$ cat src/rtl/dmem_port_arbiter.sv
// -----------------------------------------------------------------------------
// dmem_port_arbiter
//
// Purpose:
//   Shares the single data-memory/MMIO port between two requesters:
//     port 0 - CPU MEM-stage load/store
//     port 1 - secondary master (DMA / debug copy engine)
//   A granted request is latched and drives the downstream port until the
//   cache drops miss.  The winner then receives a one-cycle ack, plus read
//   data for reads.  One idle (GAP) cycle separates consecutive accesses, so
//   downstream request/miss edge counters see each access exactly once.
//
// Ports:
//   clk, rst            clock; synchronous active-high reset
//   reqN_re / reqN_we   read / write request (write wins when both are high)
//   reqN_addr/_wdata    request operands, held stable until reqN_ack
//   reqN_rdata          last read data returned to port N (valid with ack)
//   reqN_ack            one-cycle completion pulse for port N
//   mem_addr/_wdata     downstream operands (latched; qualified by enables)
//   mem_we / mem_re     downstream enables, asserted only in BUSY
//   mem_rdata           downstream combinational read data
//   mem_miss            downstream stall
//   busy                access in flight
//
// Optional feature (define DMEM_ARB_PERF_EN):
//   grant_cnt0/1        grants issued to each port (wraps at 2^32)
//   wait_cnt0/1         cycles a port requests while not being served
// -----------------------------------------------------------------------------
module dmem_port_arbiter #(
  parameter int AW = 32,
  parameter int DW = 32
) (
  input  logic          clk,
  input  logic          rst,
  input  logic          req0_re,
  input  logic          req0_we,
  input  logic [AW-1:0] req0_addr,
  input  logic [DW-1:0] req0_wdata,
  output logic [DW-1:0] req0_rdata,
  output logic          req0_ack,
  input  logic          req1_re,
  input  logic          req1_we,
  input  logic [AW-1:0] req1_addr,
  input  logic [DW-1:0] req1_wdata,
  output logic [DW-1:0] req1_rdata,
  output logic          req1_ack,
  output logic [AW-1:0] mem_addr,
  output logic [DW-1:0] mem_wdata,
  output logic          mem_we,
  output logic          mem_re,
  input  logic [DW-1:0] mem_rdata,
  input  logic          mem_miss,
  output logic          busy
`ifdef DMEM_ARB_PERF_EN
  ,
  output logic [31:0]   grant_cnt0,
  output logic [31:0]   grant_cnt1,
  output logic [31:0]   wait_cnt0,
  output logic [31:0]   wait_cnt1
`endif
);

  localparam logic [1:0] ST_IDLE = 2'd0;
  localparam logic [1:0] ST_BUSY = 2'd1;
  localparam logic [1:0] ST_GAP  = 2'd2;

  logic [1:0]    r_state;
  logic [AW-1:0] r_addr;
  logic [DW-1:0] r_wdata;
  logic          r_we;
  logic          r_gnt;     // id of the port owning the current access
  logic          r_ptr;     // last-granted port; the opposite port wins a tie
  logic [DW-1:0] r_rdata0;
  logic [DW-1:0] r_rdata1;
  logic          r_ack0;
  logic          r_ack1;

  logic w_req0;
  logic w_req1;
  logic w_pick;
  logic w_grant;
  logic w_in_busy;

  assign w_req0    = req0_re | req0_we;
  assign w_req1    = req1_re | req1_we;
  // Tie goes to the port opposite the last grant; otherwise whoever asks.
  assign w_pick    = (w_req0 & w_req1) ? ~r_ptr : w_req1;
  assign w_grant   = (r_state == ST_IDLE) & (w_req0 | w_req1);
  assign w_in_busy = (r_state == ST_BUSY);

  // Downstream port is a direct decode of state and latched operands; the
  // operands stay put outside BUSY and only the enables qualify them.
  assign mem_addr  = r_addr;
  assign mem_wdata = r_wdata;
  assign mem_we    = w_in_busy & r_we;
  assign mem_re    = w_in_busy & ~r_we;
  assign busy      = w_in_busy;

  assign req0_rdata = r_rdata0;
  assign req1_rdata = r_rdata1;
  assign req0_ack   = r_ack0;
  assign req1_ack   = r_ack1;

  // NOTE: sequential state uses non-blocking assignments so every register
  // samples the pre-edge values of all the others.
  always_ff @(posedge clk) begin
    if (rst) begin
      r_state  <= ST_IDLE;
      r_addr   <= '0;
      r_wdata  <= '0;
      r_we     <= 1'b0;
      r_gnt    <= 1'b0;
      r_ptr    <= 1'b1;
      r_rdata0 <= '0;
      r_rdata1 <= '0;
      r_ack0   <= 1'b0;
      r_ack1   <= 1'b0;
    end else begin
      // Acks are single-cycle pulses unless re-armed below.
      r_ack0 <= 1'b0;
      r_ack1 <= 1'b0;
      case (r_state)
        ST_IDLE: begin
          if (w_grant) begin
            r_state <= ST_BUSY;
            r_gnt   <= w_pick;
            r_ptr   <= w_pick;
            r_addr  <= w_pick ? req1_addr  : req0_addr;
            r_wdata <= w_pick ? req1_wdata : req0_wdata;
            r_we    <= w_pick ? req1_we    : req0_we;
          end
        end
        ST_BUSY: begin
          if (!mem_miss) begin
            r_state <= ST_GAP;
            if (r_gnt) begin
              r_ack1 <= 1'b1;
              if (!r_we) r_rdata1 <= mem_rdata;
            end else begin
              r_ack0 <= 1'b1;
              if (!r_we) r_rdata0 <= mem_rdata;
            end
          end
        end
        ST_GAP:  r_state <= ST_IDLE;
        default: r_state <= ST_IDLE;
      endcase
    end
  end

`ifdef DMEM_ARB_PERF_EN
  logic [31:0] r_grant_cnt0;
  logic [31:0] r_grant_cnt1;
  logic [31:0] r_wait_cnt0;
  logic [31:0] r_wait_cnt1;

  always_ff @(posedge clk) begin
    if (rst) begin
      r_grant_cnt0 <= '0;
      r_grant_cnt1 <= '0;
      r_wait_cnt0  <= '0;
      r_wait_cnt1  <= '0;
    end else begin
      if (w_grant && !w_pick) r_grant_cnt0 <= r_grant_cnt0 + 32'd1;
      if (w_grant &&  w_pick) r_grant_cnt1 <= r_grant_cnt1 + 32'd1;
      // A port is waiting whenever it asks and is not the one being served.
      if (w_req0 && !(w_in_busy && !r_gnt)) r_wait_cnt0 <= r_wait_cnt0 + 32'd1;
      if (w_req1 && !(w_in_busy &&  r_gnt)) r_wait_cnt1 <= r_wait_cnt1 + 32'd1;
    end
  end

  assign grant_cnt0 = r_grant_cnt0;
  assign grant_cnt1 = r_grant_cnt1;
  assign wait_cnt0  = r_wait_cnt0;
  assign wait_cnt1  = r_wait_cnt1;
`endif

endmodule

$ cat config.mk
export PLATFORM = ihp-sg13g2
export DESIGN_NAME = dmem_port_arbiter
export DESIGN_NICKNAME = d
export VERILOG_FILES = /design/src/rtl/dmem_port_arbiter.sv
export SDC_FILE = /design/constraint.sdc
export NUM_CORES = 1
export LEC_CHECK = 0
export BUFFER_PORTS_ARGS = -buffer_cell sg13g2_buf_2
export CELL_PAD_IN_SITES_DETAIL_PLACEMENT = 1
export CELL_PAD_IN_SITES_GLOBAL_PLACEMENT = 2
export CORE_MARGIN = 22
export CORE_UTILIZATION = 34
export DETAILED_ROUTE_END_ITERATION = 7
export PLACE_DENSITY_LB_ADDON = 0.1
export SLEW_MARGIN = 10
export SYNTH_ARGS = -nofsm -noshare
export SYNTH_HDL_FRONTEND = slang
export SYNTH_SLANG_ARGS = --single-unit
$ cat constraint.sdc
create_clock -name clk -period 2.3 [get_ports clk]
set_input_delay 0.23 -clock clk [delete_from_list [all_inputs] [get_ports clk]]
set_output_delay 0.23 -clock clk [all_outputs]
set_load 0.05 [all_outputs]
==> metrics.txt, run 1 <==
crit-path max FO=8; fin crit share=63.0%; Hold Buf Count CTS=0; final wirelength=35.1 mm; max incr delay on CP=0.42 ns; Cell Area, Synth=0.0120 mm^2; Tightest Hold Check Type=in -> reg; YS warnings=1; CP Class=reg -> reg; wl on Metal2=18.0 mm; Clock Path Buffers=3; post-CTS sizing=0; Reg-to-Reg End=req0_rdata[19]; drt via density=5.12; Max-Cap Viols=0; Layout Cells excl Fill=1188; clk sinks=135; DRT Pass-1 Iters=4; Max-slew headroom=81.8%; CTS tree=done; WHS Endpoint=req0_rdata[30]; clock root cell=buf_8; hold path startpoint=mem_rdata[30]; vias in the first global route=6813; die height=232 um; Worst Path Arrival=1.69 ns; Slew @ Worst Pin=0.457 ns; Top Layer Used=Metal4; Initial Util=34.7%; final setup vio count=0; P&R area growth vs syn=42.4%; Vias=6088; # Taps=0; CP required=2.54 ns; port bufs=299; RD Place Congestion=0.610; Peak Freq=690 MHz; final-report hold violation count=0; path depth of the worst reg2reg path=6; Max rail drop VDD=5590 uV; CTS H-Tree Depth=5; Clk Latency, worst-skew pair=0.37 ns; Crit. End Element=flip-flop; placed insts=1132; Slowest-stage cell, CP=nor4_2; most frequent cells in the layout=buf_2, nand2_1, dfrbpq_1, tiehi, buf_1; combinational power share=13.6%; Post-Synthesis Cells=675; Pwr per Cell Area=432 mW/mm^2; Detail Route Metal3 WL=16.6 mm; die area=0.0539 mm^2; Hold Path Stages=3; Critical Path Start Type=flip-flop; Avg Inst Size Synth=17.8 um^2; largest net degree at the start of global routing=17; initial antenna violation count=0; Rows=49; setup TNS=0 ns; clk slew on worst S/H paths=0.03 ns; FF-to-FF Start=r_state[1]; RSZ-0062 raised after global routing=no; most common cell after layout, fill and taps aside=buf_2; first-pass GRT wire length=51.3 mm; Iteration-0 DRC Markers=231; post-synthesis sequential area ratio=54.9%; Post-CTS Setup Bufs=0; Remaining DRCs=0; Final Max Slew Viols=0; post-synthesis cell type count=21; ant diodes=0; failing checks=fanout limit; Post-DP HPWL=29.3 mm; fraction of layout cells with a size suffix above 1=40.1%; CP Cell Sequence=nand2b_1 > nor4_2 > buf_1 > buf_2 > nand2_2 > a21oi_2; clock share of power=39.7%; cts bufs inserted=49; drt wl/cell=29.5 um; core box area=0.0348 mm^2; GR Overflow Total=0; Sw Pwr=1.62 mW; Boundary Pins=300; fin nets=1350; Fin Clk Skew=0.00850 ns; post-route ant nets=0; Seq pwr share=46.8%; Die W=232 um; filler instances=2430; Metal4 WL=499 um; gr usage total=8.54%; R2R setup slack=0.85 ns; switch share=21.9%; pins over their fanout limit=1; flops & latches, synth=135; status=finished, violations left; Period minus WS final=1.45 ns; Pint=5.79 mW; Leak=1100 nW
==> flip-flops by register name, summed over array words and instances, names as in the netlist <==
name and count:
r_ptr 1, mem_wdata 32, req1_ack 1, r_state 2, r_gnt 1, req0_ack 1, r_we 1, mem_addr 32
req0_rdata 32, req1_rdata 32
==> critical path, delay by kind of cell, from the launching register on <==
| family | cells | cell delay [ns] |
|---|---|---|
| buffers and inverters | 2 | 0.38 |
| AND/OR/NAND/NOR | 3 | 0.71 |
| AO/OA/AOI/OAI | 1 | 0.06 |
| flip-flops | 1 | 0.18 |
==> routing by layer <==
metal	GRT usage [%]	up-vias
Metal1	-	3281
Metal2	20.4	2749
Metal3	14.4	58
Metal4	0	0
Metal5	0	-
==> cell usage after synthesis (all sizes together) <==
cell type	number	area [um^2]
o21ai	1	9.07
or4	2	29.0
a21oi	131	1520
nor2	2	14.5
and2	4	36.3
inv	66	359
nand2b	1	9.07
nor3	3	27.2
or2	1	9.07
nor4	3	65.3
or3	1	12.7
a221oi	65	943
buf	62	748
nand2	197	1650
tiehi	1	7.26
dfrbpq	135	6610
==> layout make-up <==
cell class	instances	area [um^2]	share of cell area [%]
clock buffer	49	1500	8.77
tie	135	980	5.71
sequential	135	6610	38.5
clock inverter	7	38.1	0.222
timing repair buffer	385	3350	19.5
inverter	66	359	2.09
multi-input combinational	411	4320	25.2
==> stage by stage <==
step | hold slack, ns | power [mW] | util [%] | setup slack, ns | instance area, um^2
2_1_floorplan | 0.296 | 4.16 | - | 1.26 | 13000
3_3_place_gp | 0.290 | 4.49 | 44.9 | 0.791 | 15600
3_5_place_dp | 0.293 | 4.50 | 44.9 | 0.745 | 15600
4_1_cts | 0.0202 | 7.46 | 49.4 | 0.798 | 17200
5_1_grt | 0.0133 | 7.68 | 49.4 | 0.647 | 17200
6_report | 0.0426 | 7.41 | 49.4 | 0.851 | 17200
==> cells by family after synthesis <==
| logic type | Yosys count | share of synthesized area (%) |
|---|---|---|
| compound gates | 197 | 20.5 |
| flops | 135 | 54.9 |
| simple gates | 214 | 15.4 |
| other cells | 1 | 0.0603 |
| buf+inv | 128 | 9.19 |
==> power by group through the flow <==
| stage | Sequential, mW | Clock, mW | Combinational, mW |
|---|---|---|---|
| 4_1_cts | 3.47 | 2.98 | 1.01 |
| 3_5_place_dp | 3.49 | 0 | 1.01 |
| 3_3_place_gp | 3.49 | 0 | 1.00 |
| 6_report | 3.47 | 2.94 | 1.01 |
| 5_1_grt | 3.48 | 3.10 | 1.10 |
| 2_1_floorplan | 3.76 | 0 | 0.402 |
==> worst max-delay path by stage <==
stage / slack [ns] / depth (start not counted) / start / to
CTS: 0.80 / 5 / r_state[1] / req0_rdata[1]
global route: 0.65 / 5 / r_state[1] / req0_rdata[4]
global placement: 0.79 / 8 / req1_we / mem_wdata[17]
detailed placement: 0.75 / 8 / req1_re / mem_wdata[17]
floorplan: 1.26 / 5 / mem_miss / req0_rdata[10]
finish: 0.85 / 6 / r_state[1] / req0_rdata[19]
No activity file was read; power rests on OpenSTA's default activity.
==> run 2: changes to the inputs <==
--- a/config.mk
+++ b/config.mk
@@ -9,7 +9,7 @@
 export CELL_PAD_IN_SITES_DETAIL_PLACEMENT = 1
 export CELL_PAD_IN_SITES_GLOBAL_PLACEMENT = 2
 export CORE_MARGIN = 22
-export CORE_UTILIZATION = 34
+export CORE_UTILIZATION = 31
 export DETAILED_ROUTE_END_ITERATION = 7
 export PLACE_DENSITY_LB_ADDON = 0.1
 export SLEW_MARGIN = 10
==> constraint.sdc (replaced) <==
create_clock -name clk -period 1.4 [get_ports clk]
set_input_delay 0.14 -clock clk [delete_from_list [all_inputs] [get_ports clk]]
set_output_delay 0.14 -clock clk [all_outputs]
set_load 0.05 [all_outputs]
==> metrics.txt, run 2 (synthesis gave the netlist of run 1 again) <==
status=finished, violations left; failing checks=fanout limit; setup TNS=0 ns (unchanged); Pint=9.82 mW (+70%); Boundary Pins=300 (unchanged); CP required=1.26 ns (-1.28 ns); vias in the first global route=7731 (+13%); CP Cell Sequence=nand2b_2 > inv_1 > and2_1 > buf_2; Clk Latency, worst-skew pair=0.37 ns (about the same); clock root cell=buf_8; fin crit share=89.2%; most frequent cells in the layout=buf_2, dlygate4sd3_1, nand2_1; Tightest Hold Check Type=in -> reg; Period minus WS final=1.25 ns; drt via density=5.07 (-1.0%); Slowest-stage cell, CP=dfrbpq_1; Sw Pwr=2.78 mW (+71%); clock share of power=38.4% (-1.3 points); first-pass GRT wire length=59.0 mm (+15%); final wirelength=40.2 mm (+15%); CTS H-Tree Depth=5 (unchanged); Max-Cap Viols=0 (unchanged); GR Overflow Total=0 (unchanged); clk sinks=135 (unchanged); ant diodes=0 (unchanged); P&R area growth vs syn=66.4%; pins over their fanout limit=1 (unchanged); RD Place Congestion=0.598 (-2.0%); Final Max Slew Viols=0 (unchanged); Max-slew headroom=89.8% (+8.0 points); Clock Path Buffers=3 (unchanged); CTS tree=done; path depth of the worst reg2reg path=6 (unchanged); most common cell after layout, fill and taps aside=buf_2; Worst Path Arrival=1.11 ns (-0.58 ns); final-report hold violation count=0 (unchanged); Initial Util=31.8% (-2.9 points); Hold Path Stages=3 (unchanged); largest net degree at the start of global routing=17 (unchanged); die area=0.0581 mm^2 (+7.8%); Leak=1170 nW (+6.0%); # Taps=0 (unchanged); initial antenna violation count=0 (unchanged); clk slew on worst S/H paths=0.02 ns (about the same); CP Class=reg -> out; drt wl/cell=29.6 um (+0.42%); Die W=241 um (+3.8%); filler instances=2516 (+3.5%); fin nets=1517 (+12%); switch share=22.1% (+0.17 points); Iteration-0 DRC Markers=314 (+36%); RSZ-0062 raised after global routing=no; Post-CTS Setup Bufs=0 (unchanged); core box area=0.0379 mm^2 (+9.1%); Peak Freq=801 MHz; final setup vio count=0 (unchanged); Core Util, Final=52.8% (+3.5 points); crit-path max FO=7 (-1); Critical Path Start Type=flip-flop; Max rail drop VDD=8220 uV (+47%); post-route ant nets=0 (unchanged); Post-DP HPWL=29.9 mm (+2.1%); max incr delay on CP=0.19 ns (-0.23 ns); Pwr per Cell Area=629 mW/mm^2 (+46%); Fin Clk Skew=0.00481 ns (-0.00370 ns); cts bufs inserted=49 (unchanged); Slew @ Worst Pin=0.256 ns (-0.200 ns); port bufs=299 (unchanged); DRT Pass-1 Iters=4 (unchanged); Crit. End Element=output port; fraction of layout cells with a size suffix above 1=37.6% (-2.4 points); Remaining DRCs=0 (unchanged); combinational power share=16.4% (+2.8 points); Vias=6872 (+13%); Rows=51 (+4.1%); die height=241 um (+3.8%); Seq pwr share=45.2% (-1.6 points); gr usage total=9.06% (+0.52 points)
## run 2: cell types whose count changed in the layout (fill, tap and decap cells not counted), sizes merged
cell | before | now
dlygate4sd3 | 0 | 154
buf | 434 | 447
## run 2: through the flow
| stage | hold WS [ns] | setup WS, ns | power, mW | std cells | cell area [um^2] |
|---|---|---|---|---|---|
| 2_1_floorplan | 0.239 | 0.402 | 6.83 | 809 | 13000 |
| 6_report | 0.0222 | 0.151 | 12.6 | 1355 | 20000 |
| 4_1_cts | 0.000257 | 0.0635 | 12.7 | 1355 | 20000 |
| 5_1_grt | 0.000770 | 0.0587 | 13.0 | 1355 | 20000 |
| 3_5_place_dp | 0.292 | 0.0781 | 7.50 | 1145 | 16000 |
| 3_3_place_gp | 0.288 | 0.147 | 7.49 | 1145 | 16000 |
## run 2: worst max-delay path: cells and delay by family, from the launching register on
family | cells | cell delay [ns]
flip-flops | 1 | 0.19
buffers and inverters | 2 | 0.26
AND/OR/NAND/NOR | 2 | 0.29
## run 2: what timing repair did
item,CTS,global route
setup endpoints to repair,0,1
resized for setup,0,1
hold buffers,154,0
hold endpoints to repair,130,0
## run 2: power by group through the flow
stage / Sequential (mW) / Combinational [mW] / Clock, mW
finish: 5.70 / 2.06 / 4.84
detailed placement: 5.74 / 1.76 / 0
floorplan: 6.17 / 0.660 / 0
global route: 5.72 / 2.22 / 5.09
CTS: 5.70 / 2.05 / 4.92
global placement: 5.73 / 1.76 / 0
## run 2: cell type report
cell class                      count  area, um^2  area share, %
Sequential cell                   135        6610           33.0
Timing Repair Buffer              552        6220           31.0
Multi-Input combinational cell    411        4320           21.6
Clock buffer                       49        1500           7.51
Tie cell                          135         980           4.89
Inverter                           66         359           1.79
Clock inverter                      7        38.1          0.190
## run 2: worst paths after layout
check,startpoint,end,slack [ns]
max,r_state[1],mem_we,0.15
min,req1_addr[6],mem_addr[6],0.02
max reg2reg,r_ptr,mem_wdata[7],0.16
min reg2reg,req0_rdata[31],req0_rdata[31],0.29
## run 2: per-layer routing
| metal | track usage, % | wire length [um] |
|---|---|---|
| Metal2 | 21.6 | 20900 |
| Metal5 | 0 | 0 |
| Metal3 | 15.3 | 18800 |
| Metal4 | 0 | 481 |
==> run 3: changes to the inputs <==
--- a/config.mk
+++ b/config.mk
@@ -9,7 +9,7 @@
 export CELL_PAD_IN_SITES_DETAIL_PLACEMENT = 1
 export CELL_PAD_IN_SITES_GLOBAL_PLACEMENT = 2
 export CORE_MARGIN = 22
-export CORE_UTILIZATION = 31
+export CORE_UTILIZATION = 30
 export DETAILED_ROUTE_END_ITERATION = 7
 export PLACE_DENSITY_LB_ADDON = 0.1
 export SLEW_MARGIN = 10
==> metrics.txt, run 3 (synthesis gave the netlist of run 1 again) <==
Crit path max-delay family=buffers and inverters; clk sinks=135 (unchanged); Peak Freq=750 MHz (-6.3%); GR Overflow Total=0 (unchanged); die height=244 um (+1.4%); Post-DP HPWL=30.4 mm (+1.5%); Iteration-0 DRC Markers=282 (-10%); DRT Pass-1 Iters=4 (unchanged); max incr delay on CP=0.40 ns (+0.21 ns); Sw Pwr=2.83 mW (+1.6%); failing checks=fanout limit; most frequent cells in the layout=buf_2, dlygate4sd3_1, nand2_1; Seq pwr share=45.0% (-0.2 points); Tightest Hold Check Type=in -> reg; Worst Path Arrival=1.58 ns (+0.47 ns); drt wl/cell=29.2 um (-1.5%); final wirelength=39.7 mm (-1.1%); Period minus WS final=1.33 ns (+0.0845 ns); Boundary Pins=300 (unchanged); Die W=244 um (+1.4%); # Taps=0 (unchanged); fin crit share=95.3% (+6.0 points); RD Place Congestion=0.559 (-6.6%); Leak=1250 nW (+6.7%); most common cell after layout, fill and taps aside=buf_2; fin nets=1523 (+0.40%); Clock Path Buffers=3 (unchanged); CTS tree=done; Critical Path Start Type=flip-flop; status=finished, violations left; Fin Clk Skew=0.00487 ns (+0.0000601 ns); Pint=9.82 mW (about the same); largest net degree at the start of global routing=17 (unchanged); first-pass GRT wire length=57.8 mm (-2.1%); total power=12.7 mW (+0.38%); P&R area growth vs syn=66.9%; Pwr per Cell Area=629 mW/mm^2 (about the same); port bufs=299 (unchanged); Remaining DRCs=0 (unchanged); clock share of power=38.7% (+0.3 points); die area=0.0597 mm^2 (+2.7%); Clk Latency, worst-skew pair=0.37 ns (about the same); Slew @ Worst Pin=0.211 ns (-0.0454 ns); final setup vio count=0 (unchanged); post-route cell area=0.0201 mm^2 (+0.30%); clk slew on worst S/H paths=0.03 ns (about the same); Max rail drop VDD=13100 uV (+59%); dpl cell area=0.0159 mm^2 (-0.36%); fraction of layout cells with a size suffix above 1=37.6% (about the same); Crit. End Element=flip-flop; cts bufs inserted=49 (unchanged); Initial Util=30.6% (-1.1 points); clock root cell=buf_8; drt via density=4.98 (-1.9%); Max-Cap Viols=0 (unchanged); Rows=52 (+2.0%); combinational power share=16.3% (about the same); final-report hold violation count=0 (unchanged); CTS H-Tree Depth=5 (unchanged); core box area=0.0393 mm^2 (+3.7%); Slowest-stage cell, CP=dlygate4sd3_1; ant diodes=0 (unchanged); CP Cell Sequence=o21ai_1 > and2_2 > buf_8 > buf_1 > a21oi_1 > a221oi_1 > dlygate4sd3_1; vias in the first global route=7710 (-0.27%); crit-path max FO=7 (unchanged); Max-slew headroom=91.6% (+1.8 points); initial antenna violation count=0 (unchanged); gr usage total=8.66% (-0.40 points); critical path buffer and inverter count=3 (+1); CP required=1.65 ns (+0.39 ns); pins over their fanout limit=1 (unchanged); switch share=22.3% (+0.26 points); post-route ant nets=0 (unchanged); Vias=6771 (-1.5%); CP Class=reg -> reg; Final Max Slew Viols=0 (unchanged)
## run 3: tightest hold or removal path: cells and delay by family
family                 cells  cell delay, ns
AO/OA/AOI/OAI              2            0.16
buffers and inverters      1            0.06
## run 3: path summary, 6_finish.rpt
check	from	endpoint	slack (ns)	depth (start not counted)
worst min register to register	mem_addr[16]	mem_addr[16]	0.30	2
worst min-delay path	req1_wdata[20]	mem_wdata[20]	0.03	3
worst max register to register	r_ptr	mem_addr[0]	0.07	7
worst max-delay path	r_ptr	mem_addr[0]	0.07	7
## run 3: area by class of cell
type                            count  area, um^2
Sequential cell                   135        6610
Multi-Input combinational cell    411        4320
Tie cell                          135         980
Inverter                           66         359
Fill cell                        2651       19200
Timing Repair Buffer              558        6280
Clock buffer                       49        1500
Clock inverter                      7        38.1
## run 3: power groups by stage
stage / Clock, mW / Sequential (mW) / Combinational, mW
3_3_place_gp: 0 / 5.73 / 1.75
3_5_place_dp: 0 / 5.74 / 1.75
2_1_floorplan: 0 / 6.17 / 0.660
6_report: 4.89 / 5.70 / 2.06
4_1_cts: 4.96 / 5.70 / 2.05
5_1_grt: 5.16 / 5.72 / 2.22
## run 3: timing repair
item / 4_1_cts / 5_1_grt
hold endpoints to repair: 130 / 1
pin swaps: 0 / 1
cloned: 0 / 0
hold buffers: 159 / 1
resized for setup: 0 / 4
setup endpoints to repair: 1 / 2
setup buffers: 1 / 1
## run 3: metal layers
layer | GRT usage [%] | wire (um) | share of wire [%]
Metal2 | 20.8 | 20800 | 53
Metal3 | 14.5 | 18600 | 47
Metal4 | 0 | 244 | 0.61
Metal5 | 0 | 0 | 0
## run 3: stage by stage
stage	hold WS [ns]	setup WS, ns	util (%)	setup TNS (ns)	instances
detailed placement	0.294	0.0500	40.5	0	1143
finish	0.0333	0.0664	51.1	0	1361
CTS	0.00344	0.0262	51.0	0	1359
global route	0.0123	-0.00120	51.1	-0.00120	1361
global placement	0.291	0.105	40.5	0	1143
floorplan	0.239	0.402	-	0	809
